### src/rtl/fifo_tg_pkg.sv
// Shared types and constants for the FIFO traffic generator: FSM states, mode bit
// positions and the Galois LFSR tap table.
package fifo_tg_pkg;

  typedef enum logic [2:0] {
    StIdle,
    StWrite,
    StRead,
    StStream,
    StFlush,
    StDone
  } tg_state_e;

  localparam int unsigned ModePatternBit = 0;  // 0: incrementing, 1: LFSR
  localparam int unsigned ModeTrafficBit = 1;  // 0: fill/drain, 1: streaming
  localparam int unsigned MinDataWidth   = 4;
  localparam int unsigned MaxDataWidth   = 32;

  // Right-shifting Galois tap masks for maximal-length sequences; bit p-1 set for tap p.
  function automatic logic [31:0] lfsr_taps(int unsigned width);
    logic [31:0] taps;
    case (width)
      4:       taps = 32'h0000_000C;
      5:       taps = 32'h0000_0014;
      6:       taps = 32'h0000_0030;
      7:       taps = 32'h0000_0060;
      8:       taps = 32'h0000_00B8;
      9:       taps = 32'h0000_0110;
      10:      taps = 32'h0000_0240;
      11:      taps = 32'h0000_0500;
      12:      taps = 32'h0000_0829;
      13:      taps = 32'h0000_100D;
      14:      taps = 32'h0000_2015;
      15:      taps = 32'h0000_6000;
      16:      taps = 32'h0000_B400;
      17:      taps = 32'h0001_2000;
      18:      taps = 32'h0002_0400;
      19:      taps = 32'h0004_0023;
      20:      taps = 32'h0009_0000;
      21:      taps = 32'h0014_0000;
      22:      taps = 32'h0030_0000;
      23:      taps = 32'h0042_0000;
      24:      taps = 32'h00E1_0000;
      25:      taps = 32'h0120_0000;
      26:      taps = 32'h0200_0023;
      27:      taps = 32'h0400_0013;
      28:      taps = 32'h0900_0000;
      29:      taps = 32'h1400_0000;
      30:      taps = 32'h2000_0029;
      31:      taps = 32'h4800_0000;
      32:      taps = 32'h8020_0003;
      default: taps = 32'h0000_0000;
    endcase
    return taps;
  endfunction

endpackage

### src/rtl/fifo_tg_datagen.sv
// Data pattern generator: loads a seed, then steps an incrementing counter or a
// Galois LFSR each time advance is asserted.
module fifo_tg_datagen
  import fifo_tg_pkg::*;
#(
  parameter int unsigned DATA_WIDTH = 16
) (
  input  logic                  clk_i,
  input  logic                  rst_i,
  input  logic                  load_i,
  input  logic                  lfsr_i,
  input  logic [DATA_WIDTH-1:0] seed_i,
  input  logic                  adv_i,
  output logic [DATA_WIDTH-1:0] value_o
);

  localparam logic [31:0]           TapsFull = lfsr_taps(DATA_WIDTH);
  localparam logic [DATA_WIDTH-1:0] Taps     = TapsFull[DATA_WIDTH-1:0];

  logic [DATA_WIDTH-1:0] value_q, value_d;
  logic                  lfsr_q, lfsr_d;

  always_comb begin
    value_d = value_q;
    lfsr_d  = lfsr_q;
    if (load_i) begin
      lfsr_d = lfsr_i;
      // An all-zero LFSR state never leaves zero.
      if (lfsr_i && (seed_i == '0)) begin
        value_d = DATA_WIDTH'(1);
      end else begin
        value_d = seed_i;
      end
    end else if (adv_i) begin
      if (lfsr_q) begin
        value_d = (value_q >> 1) ^ (value_q[0] ? Taps : '0);
      end else begin
        value_d = value_q + DATA_WIDTH'(1);
      end
    end
  end

  always_ff @(posedge clk_i) begin
    if (rst_i) begin
      value_q <= '0;
      lfsr_q  <= 1'b0;
    end else begin
      value_q <= value_d;
      lfsr_q  <= lfsr_d;
    end
  end

  assign value_o = value_q;

endmodule

### src/rtl/fifo_traffic_gen.sv
// FIFO traffic generator: writes a pattern into an external FIFO, reads it back with
// one-cycle read latency and counts data mismatches.
module fifo_traffic_gen
  import fifo_tg_pkg::*;
#(
  parameter int unsigned FIFO_ENTRIES = 1024,
  parameter int unsigned DATA_WIDTH   = 16
) (
  input  logic                  clk_i,
  input  logic                  rst_i,
  input  logic                  start_i,
  input  logic [1:0]            mode_i,
  input  logic [15:0]           length_i,
  input  logic [DATA_WIDTH-1:0] seed_i,
  output logic                  wr_o,
  output logic [DATA_WIDTH-1:0] data_in_o,
  output logic                  rd_o,
  output logic                  oe_o,
  input  logic                  fifo_full_i,
  input  logic                  fifo_empty_i,
  input  logic [DATA_WIDTH-1:0] data_out_i,
  output logic                  busy_o,
  output logic                  done_o,
  output logic                  pass_o,
  output logic [15:0]           err_cnt_o
);

  if (DATA_WIDTH < MinDataWidth || DATA_WIDTH > MaxDataWidth || FIFO_ENTRIES == 0)
  begin : g_param_check
    $error("fifo_traffic_gen: unsupported DATA_WIDTH or FIFO_ENTRIES");
  end

  tg_state_e state_q, state_d;

  logic [15:0] len_q, len_d;
  logic [15:0] wr_cnt_q, wr_cnt_d;
  logic [15:0] rd_cnt_q, rd_cnt_d;
  logic [15:0] err_cnt_q, err_cnt_d;
  logic        cmp_pend_q;
  logic        pass_q, pass_d;
  logic        done_q, done_d;

  logic                  start_acc;
  logic                  writes_rem;
  logic                  reads_rem;
  logic [DATA_WIDTH-1:0] exp_data;

  assign start_acc  = start_i && (state_q == StIdle);
  assign writes_rem = (wr_cnt_q != len_q);
  assign reads_rem  = (rd_cnt_q != len_q);

  assign wr_o = ((state_q == StWrite) || (state_q == StStream)) && writes_rem && !fifo_full_i;
  assign rd_o = ((state_q == StRead) || (state_q == StStream)) && reads_rem && !fifo_empty_i;

  assign oe_o      = (state_q == StRead) || (state_q == StStream) || (state_q == StFlush);
  assign busy_o    = (state_q != StIdle);
  assign done_o    = done_q;
  assign pass_o    = pass_q;
  assign err_cnt_o = err_cnt_q;

  fifo_tg_datagen #(
    .DATA_WIDTH (DATA_WIDTH)
  ) u_wr_gen (
    .clk_i   (clk_i),
    .rst_i   (rst_i),
    .load_i  (start_acc),
    .lfsr_i  (mode_i[ModePatternBit]),
    .seed_i  (seed_i),
    .adv_i   (wr_o),
    .value_o (data_in_o)
  );

  // Check-side generator advances once per compare, one cycle behind each read.
  fifo_tg_datagen #(
    .DATA_WIDTH (DATA_WIDTH)
  ) u_rd_gen (
    .clk_i   (clk_i),
    .rst_i   (rst_i),
    .load_i  (start_acc),
    .lfsr_i  (mode_i[ModePatternBit]),
    .seed_i  (seed_i),
    .adv_i   (cmp_pend_q),
    .value_o (exp_data)
  );

  always_comb begin
    state_d   = state_q;
    len_d     = len_q;
    wr_cnt_d  = wr_cnt_q + {15'b0, wr_o};
    rd_cnt_d  = rd_cnt_q + {15'b0, rd_o};
    err_cnt_d = err_cnt_q;
    pass_d    = pass_q;
    done_d    = 1'b0;

    if (cmp_pend_q && (data_out_i != exp_data) && (err_cnt_q != 16'hFFFF)) begin
      err_cnt_d = err_cnt_q + 16'd1;
    end

    unique case (state_q)
      StIdle: begin
        if (start_i) begin
          len_d     = length_i;
          wr_cnt_d  = '0;
          rd_cnt_d  = '0;
          err_cnt_d = '0;
          pass_d    = 1'b0;
          if (length_i == '0) begin
            state_d = StDone;
          end else if (mode_i[ModeTrafficBit]) begin
            state_d = StStream;
          end else begin
            state_d = StWrite;
          end
        end
      end
      StWrite: begin
        if (fifo_full_i || (wr_cnt_d == len_q)) begin
          state_d = StRead;
        end
      end
      StRead: begin
        if (rd_cnt_d == len_q) begin
          state_d = StFlush;
        end else if (fifo_empty_i && writes_rem) begin
          state_d = StWrite;
        end
      end
      StStream: begin
        if (rd_cnt_d == len_q) begin
          state_d = StFlush;
        end
      end
      StFlush: begin
        state_d = StDone;
      end
      StDone: begin
        // The final compare has retired in FLUSH, so err_cnt_q is settled here.
        done_d  = 1'b1;
        pass_d  = (err_cnt_q == '0);
        state_d = StIdle;
      end
      default: begin
        state_d = StIdle;
      end
    endcase
  end

  always_ff @(posedge clk_i) begin
    if (rst_i) begin
      state_q    <= StIdle;
      len_q      <= '0;
      wr_cnt_q   <= '0;
      rd_cnt_q   <= '0;
      err_cnt_q  <= '0;
      cmp_pend_q <= 1'b0;
      pass_q     <= 1'b0;
      done_q     <= 1'b0;
    end else begin
      state_q    <= state_d;
      len_q      <= len_d;
      wr_cnt_q   <= wr_cnt_d;
      rd_cnt_q   <= rd_cnt_d;
      err_cnt_q  <= err_cnt_d;
      cmp_pend_q <= rd_o;
      pass_q     <= pass_d;
      done_q     <= done_d;
    end
  end

endmodule

### config.mk
export PLATFORM = ihp-sg13g2
export DESIGN_NAME = fifo_traffic_gen
export DESIGN_NICKNAME = d
export VERILOG_FILES = /design/src/rtl/fifo_tg_pkg.sv /design/src/rtl/fifo_tg_datagen.sv /design/src/rtl/fifo_traffic_gen.sv
export SDC_FILE = /design/constraint.sdc
export NUM_CORES = 1
export LEC_CHECK = 0
export ABC_AREA = 0
export BUFFER_PORTS_ARGS = -buffer_cell sg13g2_buf_2
export CORE_UTILIZATION = 40
export DETAILED_ROUTE_END_ITERATION = 8
export PLACE_DENSITY = 0.6
export SYNTH_ARGS = -nofsm -noshare
export SYNTH_HDL_FRONTEND = slang
export SYNTH_SLANG_ARGS = --single-unit
### constraint.sdc
create_clock -name clk_i -period 1.7 [get_ports clk_i]
set_input_delay 0.17 -clock clk_i [delete_from_list [all_inputs] [get_ports clk_i]]
set_output_delay 0.17 -clock clk_i [all_outputs]
set_load 0.01 [all_outputs]
==> impl_results.md, run 1 <==
* Status: finished with violations
* Violated checks: max-fanout violations, negative setup slack
* Number of max-fanout violations in the final report at 1
* Largest driver fanout on the critical path at 6
* Clock latency reported for the late side of the worst-skew pair at 300 ps
* Register bit count reported by yosys at slightly above 100
* Internal power component at about 6.5 mW
* Length of routed Metal3 wiring at between 10000 and 15000 um
* Half-perimeter wire length of the detailed placement result at roughly 27000 um
* Area share of the largest cell type after synthesis at between 30 and 40%
* Switching Fraction at between 20% and 30%
* Number of core rows at 48
* Netlist Area Pre-Place at around 14000 um^2
* Die W at 221 um
* Lkg Pwr at approximately 1100 nW
* Wire length on Metal4 at between 1000 and 1500 um
* Total number of tap cells at 0
* Leading area contributor after synthesis: dfrbpq_1
* Effective utilization at floorplan at between 40% and 50%
* Proportion of power drawn by the clock network at a little under a quarter
* Height of the die at around 220 um
* Clock Root Buffer: buf_8
* Area added between synthesis and finish at 29.0%
* Detailed-route vias per instance at ~5.7
* Clk pin slew, worst setup/hold paths at about 30 ps
* Power share of the combinational group at between 30% and 40%
* Count of boundary I/O pins at 93
* Smallest hold slack at 49.0 ps
* Final critical delay including setup and external delays at about 2000 ps
* Peak ir drop on the vdd network at approximately 27000 uV
* Buffers on Ports at slightly above 90
* NetSw at 2.61 mW
* Seq pwr share at between 40% and 50%
* Number of iterations in the first detailed-routing pass at 4
* Post-route DRC at 0
* Ys Warns at 1
* Worst EP required at roughly 1900 ps
* Unrepaired setup endpoints after global routing: yes
* Core utilization of the finished layout at approximately 53%
* Post-cts hold buffer count at 0
* Worst-case register-to-register setup slack at -260 ps
* Via count of the first global-routing pass at between 7000 and 8000
* Net count reported at finish at approximately 1400
* Critical path launch point type: register
* TritonCTS sink count at slightly above 100
* Standard cell core area at approximately 34000 um^2
* Worst endpoint data arrival time at 2150 ps
* CTS tree: done
* All-layer global routing usage at a little under a tenth
* Crit Path Category: reg -> reg
* Kind of end point of the critical path: register
* Synth area leaders: dfrbpq_1 36%, xnor2_1 6.8%, nor2_1 5.7%
* Final antenna diode count at 0
* GRT Residual Overflow at 0
* Max Freq at a little over 500 MHz
* Count of antenna-violating nets left after detailed routing at 0
* Final max-slew violation count at 0
* Final clock period utilization by the worst path at 115%
* Sequential area share after synthesis at around 36%
* Metal2 routed wirelength after detailed routing at about 18000 um
* Iteration-0 DRC Markers at 393
* Prevailing post-synth register cell: dfrbpq_1
* Antenna violations before repair at 0
* Number of hold violations in the final report at 0
* Yosys cell types at 36
* Level count of the clock H-tree at 4
* Fraction of final layout cells with drive strength greater than 1 at 15.4%
* Post-Syn Area per Cell at 14.0 um^2
* Wire length of the first global-routing pass at just over 50000 um
* Pin count of the biggest net entering global routing at 17
* Worst Max-Slew Pin Slew at between 300 and 400 ps
* Final weighted congestion in routability-driven placement at 0.560
* Fin worst setup slack at -260 ps
* Top library cells by usage in the layout, fill and taps aside: 245 x buf_1, 124 x buf_2, 109 x nor2_1
* Average routed wire per standard cell at between 20 and 25 um
* Number of filler cells placed in the layout at around 2000
* Non-Filler Instances at between 1000 and 1500
* Commonest non-fill, non-tap cell in the layout: buf_1
* Die area at between 40000 and 50000 um^2
* Top metal layer carrying routed signals: Metal5
* Final setup vio count at 7
* Detailed-route via count at between 7000 and 8000
* Total length of routed wires at about 34000 um
* Number of standard cells after synthesis at between 900 and 1000
* Power density normalized to cell area at around 500 nW/um^2
* Class of the tightest hold or removal check: in -> reg
* Placed instance count at 1334
* Normalized max-slew margin at a little under nine tenths
* Number of buffers inserted during clock tree synthesis at 17
* Worst setup skew after layout at 6.84 ps
* Clock buffer depth at 2
* Max-capacitance violation count at 0
-- power groups by stage --
stage	Sequential, mW	Combinational [mW]	Clock (mW)
final	3.90	3.01	2.18
after global routing	3.93	3.29	2.32
after CTS	3.90	2.92	2.24
after detailed placement	3.92	2.69	0
after global placement	3.91	2.67	0
after floorplan	3.82	1.82	0
-- registers in the layout, indices dropped and copies added (netlist names) --
signal	cells
rd_cnt_q	16
state_q	3
pass_o	1
u_rd_gen.lfsr_q	1
u_wr_gen.value_o	16
wr_cnt_q	16
done_o	1
err_cnt_o	16
cmp_pend_q	1
len_q	16
u_rd_gen.value_o	16
-- worst paths after layout --
check,start,to,cells after the start
setup / recovery,wr_cnt_q[10],state_q[0],12
hold / removal,length_i[3],len_q[3],3
setup reg to reg,wr_cnt_q[10],state_q[0],12
hold reg to reg,pass_o,pass_o,2
-- cells in the mapped netlist (3+ instances only) --
| master | n |
|---|---|
| or3_1 | 4 |
| or2_1 | 8 |
| nor2b_1 | 14 |
| nand3b_1 | 9 |
| and3_1 | 12 |
| a21oi_1 | 72 |
| nand4_1 | 25 |
| and2_1 | 21 |
| or4_1 | 7 |
| buf_1 | 51 |
| xnor2_1 | 65 |
| nor3_1 | 16 |
| nor3_2 | 5 |
| nor2_1 | 109 |
| buf_4 | 22 |
| nor4_1 | 30 |
| buf_2 | 26 |
| and4_1 | 16 |
| nand2b_1 | 25 |
| a22oi_1 | 37 |
| mux2_1 | 7 |
| a221oi_1 | 12 |
| a21o_1 | 8 |
| dfrbpq_1 | 103 |
| nand2_1 | 107 |
| buf_8 | 3 |
| nand3_1 | 32 |
| xor2_1 | 45 |
| inv_1 | 27 |
| o21ai_1 | 62 |
-- worst max-delay path, cell delays in order (launching register included) --
cell,delay [ps]
dfrbpq_1,220
xnor2_1,140
nand4_1,150
buf_1,120
nor4_2,150
buf_2,150
buf_8,100
nor4_1,50
or4_1,220
nor4_2,200
a21o_1,180
and2_2,120
o21ai_1,50
-- through the flow --
stage / setup slack (ps) / power (mW) / TNS (ps) / cell area, um^2
6_report: -260 / 9.10 / -941 / 17900
5_1_grt: -386 / 9.54 / -3040 / 17900
4_1_cts: -238 / 9.06 / -874 / 17700
3_5_place_dp: -278 / 6.61 / -2200 / 16500
3_3_place_gp: -290 / 6.58 / -2030 / 16500
2_1_floorplan: -56.6 / 5.64 / -112 / 14700
-- kinds of logic after synthesis --
family,Yosys count,synth area share (%)
buffers and inverters,130,8.37
xor gates and xnor gates,110,11.5
and+or+nand+nor,444,29.0
DFF,103,36.5
muxes,7,0.918
AOI/OAI and AO/OA,191,13.7
other,1,0.0525
-- routing by layer --
| metal | global-route usage (%) | vias up |
|---|---|---|
| Metal5 | 0 | - |
| Metal4 | 0.0810 | 5 |
| Metal3 | 13.9 | 217 |
| Metal2 | 23.5 | 3589 |
| Metal1 | - | 4170 |
-- area by class of cell --
cell class                 instances  area (um^2)  area share (%)
clock buffer                      17          749            4.20
clock inverter                     9         49.0           0.274
inverter                          27          149           0.834
multi-input combinational        752         7780            43.6
sequential                       103         5090            28.5
tie                              103          748            4.19
timing repair buffer             389         3290            18.4
-- what timing repair did --
item / 4_1_cts / 5_1_grt
pin swaps: 31 / 32
setup endpoints to repair: 22 / 29
gates resized for setup: 47 / 14
setup buffers: 29 / 11
(Power assumes the default switching activity.)
==> run 2: changes to the inputs <==
--- a/config.mk
+++ b/config.mk
@@ -5,11 +5,11 @@
 export SDC_FILE = /design/constraint.sdc
 export NUM_CORES = 1
 export LEC_CHECK = 0
-export ABC_AREA = 0
+export ABC_AREA = 1
 export BUFFER_PORTS_ARGS = -buffer_cell sg13g2_buf_2
-export CORE_UTILIZATION = 40
+export CORE_UTILIZATION = 42
 export DETAILED_ROUTE_END_ITERATION = 8
-export PLACE_DENSITY = 0.6
+export PLACE_DENSITY = 0.63
 export SYNTH_ARGS = -nofsm -noshare
 export SYNTH_HDL_FRONTEND = slang
 export SYNTH_SLANG_ARGS = --single-unit
==> run 2 against run 1 <==
Via count down 6.0%. Wire length shrank 11%. The flow still finishes with violations (max-fanout violations, negative setup slack). Setup slack worse by 410 ps. Fmax decreased by 17%. Sequential cell count did not move. Utilization is 10 points higher. Largest power group unchanged. Critical endpoint unchanged. First-iteration DRC count up 37%. Worst hold slack got worse by 9.3 ps. Critical path depth is 11 higher. Clock-buffer cell count increased by 5.
==> impl_results.md, run 2 <==
* Lkg Pwr at 735 nW (-31%)
* Internal power component at 6.65 mW (+2.6%)
* Fraction of synthesized area in multiplexers at 0% (-0.92 points)
* Class of the tightest hold or removal check: in -> reg
* Commonest non-fill, non-tap cell in the layout: buf_1
* Ys Warns at 1 (unchanged)
* XOR/XNOR Fraction of Synth Area at 9.71% (-1.8 points)
* Total number of tap cells at 0 (unchanged)
* All-layer global routing usage at 9.49% (+0.37 points)
* Final max-slew violation count at 0 (unchanged)
* Synth area leaders: dfrbpq_1 42%, xnor2_1 7.9%, nor2_1 7.6%
* Sequential area share after synthesis at 42.2% (+5.7 points)
* Netlist Area Pre-Place at 12000 um^2 (-14%)
* Count of antenna-violating nets left after detailed routing at 0 (unchanged)
* Die W at 204 um (-7.8%)
* Final design area excluding fillers at 17700 um^2 (-0.59%)
* Power share of the combinational group at 33.0% (about the same)
* Setup TNS Final at -5410 ps (-4460 ps)
* Proportion of power drawn by the clock network at 23.8% (-0.2 points)
* Count of boundary I/O pins at 93 (unchanged)
* Pin count of the biggest net entering global routing at 17 (unchanged)
* Metal2 Usage GRT at 24.4% (+0.94 points)
* Effective utilization at floorplan at 42.7% (+1.5 points)
* Number of max-fanout violations in the final report at 1 (unchanged)
* Detailed-route vias per instance at 5.16 (-9.5%)
* Kind of end point of the critical path: register
* Unrepaired setup endpoints after global routing: yes
* Area share of and/or/nand/nor cells after synthesis at 25.4% (-3.5 points)
* Fraction of final layout cells with drive strength greater than 1 at 22.1% (+6.8 points)
* Iteration-0 DRC Markers at 537 (+37%)
* Number of iterations in the first detailed-routing pass at 5 (+1)
* Average routed wire per standard cell at 20.6 um (-14%)
* Worst-case register-to-register setup slack at -670 ps (-410 ps)
* Post-layout total power at 9.34 mW (+2.7%)
* Height of the die at 204 um (-7.8%)
* Number of hold violations in the final report at 0 (unchanged)
* Crit Path Category: reg -> reg
* Prevailing post-synth register cell: dfrbpq_1
* Clock Root Buffer: buf_8
* CTS tree: done
* Post-Syn Area per Cell at 13.6 um^2 (-3.2%)
* Fin worst setup slack at -666 ps (-406 ps)
* NetSw at 2.69 mW (+3.1%)
* Net count reported at finish at 1497 (+3.4%)
* Post-route DRC at 0 (unchanged)
* Power density normalized to cell area at 526 nW/um^2 (+3.3%)
* Worst endpoint data arrival time at 2550 ps (+400 ps)
* Wire length of the first global-routing pass at 45800 um (-11%)
* Worst Max-Slew Pin Slew at 292 ps (-83.7 ps)
* Clock buffer depth at 2 (unchanged)
* Buffers on Ports at 92 (unchanged)
* Metal4 layer usage reported by global route at 0.578% (+0.50 points)
* Smallest hold slack at 39.8 ps (-9.26 ps)
* Largest driver fanout on the critical path at 4 (-2)
* Status: finished with violations
* Area added between synthesis and finish at 48.3%
* Standard cell core area at 28000 um^2 (-17%)
* Die area at 41500 um^2 (-15%)
* Critical path launch point type: register
* Normalized max-slew margin at 88.3% (+3.3 points)
* Clk pin slew, worst setup/hold paths at 30 ps (about the same)
* TritonCTS sink count at 103 (unchanged)
* Number of standard cells after synthesis at 881 (-11%)
* Area share of the largest cell type after synthesis at 42.2% (+5.7 points)
* GRT Residual Overflow at 0 (unchanged)
* Clock latency reported for the late side of the worst-skew pair at 300 ps (about the same)
* Top library cells by usage in the layout, fill and taps aside: 340 x buf_1, 125 x buf_2, 113 x inv_1
* Seq pwr share at 43.2% (+0.3 points)
* Layer with the highest usage: Metal2
* Final clock period utilization by the worst path at 139% (+24 points)
* Violated checks: max-fanout violations, negative setup slack
* Area fraction in compound gates after synthesis at 13.4% (-0.28 points)
* Cell with the most instances after synthesis: inv_1
* Switching Fraction at 28.8% (+0.099 points)
* Placement-stage worst setup slack at -687 ps (-409 ps)
* Level count of the clock H-tree at 4 (unchanged)
* Dpl cell area at 15400 um^2 (-6.6%)
* Via count of the first global-routing pass at 7355 (-6.2%)
* Leading area contributor after synthesis: dfrbpq_1
* Number of core rows at 44 (-8.3%)
* Final setup vio count at 27 (+20)
* Top cell types by occurrence after synthesis: 136 x inv_1, 126 x nor2_1, 103 x dfrbpq_1
* Yosys cell types at 30 (-17%)
* Metal3 Track Usage GR at 14.2% (+0.24 points)
* Detailed-route via count at 7500 (-6.0%)
* Total length of routed wires at 30000 um (-11%)
* Main combinational cell family by area after synthesis: simple AND/OR/NAND/NOR gates
* Number of buffers inserted during clock tree synthesis at 17 (unchanged)
* Half-perimeter wire length of the detailed placement result at 21800 um (-20%)
* Worst setup skew after layout at 6.67 ps (-0.170 ps)
* Worst EP required at 1880 ps (about the same)
* Peak ir drop on the vdd network at 23500 uV (-12%)
* Max Freq at 423 MHz (-17%)
* Final critical delay including setup and external delays at 2370 ps (+406 ps)
* Max-capacitance violation count at 0 (unchanged)
* Antenna violations before repair at 0 (unchanged)
* Final antenna diode count at 0 (unchanged)
* Final weighted congestion in routability-driven placement at 0.549 (-1.9%)
* Register bit count reported by yosys at 103 (unchanged)
[run 2: cell count changes after synthesis, sizes merged, moves of 19 or more]
cell    delta
nand2b    -21
nor2      +20
xor2      -30
inv      +111
buf       -63
nor3      +39
and2      -19
a22oi     -24
[run 2: worst paths after layout]
path | depth (start not counted) | start | to
worst max-delay path | 23 | len_q[0] | state_q[0]
worst min-delay path | 3 | length_i[13] | len_q[13]
worst max register to register | 23 | len_q[0] | state_q[0]
worst min register to register | 2 | pass_o | pass_o
[run 2: layout make-up]
class	count	area (um^2)
clock inverters	9	49.0
fillers	1553	10300
repair buffers	479	4020
inverters	138	827
multi-input cells	600	6240
tie cells	103	748
clock buffers	22	786
flip-flops and latches	103	5080
[run 2: timing repair]
item | CTS | global route
setup buffers | 91 | 81
pin swaps | 21 | 68
gates resized for setup | 55 | 115
endpoints found under the setup margin | 43 | 65
hold buffers | 0 | 0
[run 2: through the flow]
stage | utilization, % | std cells
after floorplan | - | 983
after global placement | 55.0 | 1311
after detailed placement | 55.0 | 1311
after CTS | 61.1 | 1433
after global routing | 63.3 | 1454
final | 63.3 | 1454
[run 2: power groups by stage]
stage | Clock (mW) | Sequential, mW | Combinational, mW
after global routing | 2.35 | 4.08 | 3.40
final | 2.22 | 4.04 | 3.08
after floorplan | 0 | 4.04 | 1.59
after CTS | 2.26 | 4.03 | 2.77
after detailed placement | 0 | 4.06 | 2.65
after global placement | 0 | 4.05 | 2.63
[run 2: logic make-up after synthesis]
| group | after synthesis |
|---|---|
| AND/OR/NAND/NOR | 365 |
| buffers and inverters | 177 |
| XOR/XNOR | 80 |
| other | 1 |
| flip-flops | 103 |
| AO/OA/AOI/OAI | 155 |
[run 2: routing by layer]
metal | part of all wire (%) | wire (um)
Metal4 | 4.4 | 1330
Metal3 | 41 | 12400
Metal5 | 0 | 0
Metal2 | 54 | 16300
[run 2: critical path, cell delays in order (launching register included)]
cell      delay, ps
dfrbpq_2        210
buf_1            80
xnor2_1         100
nand2_1          60
nor2_1           40
nand2_1          40
nor2_2           40
nor3_2           80
nand4_1         170
nor3_2          160
nand4_1         170
nor3_2          160
buf_1           120
buf_1            90
xor2_1          110
nand3_1         110
nor2_2           70
nand3_1          80
buf_4           100
nand2_2          30
nand3_1         100
nand2_1          60
nand2_2          50
nor2b_2          40
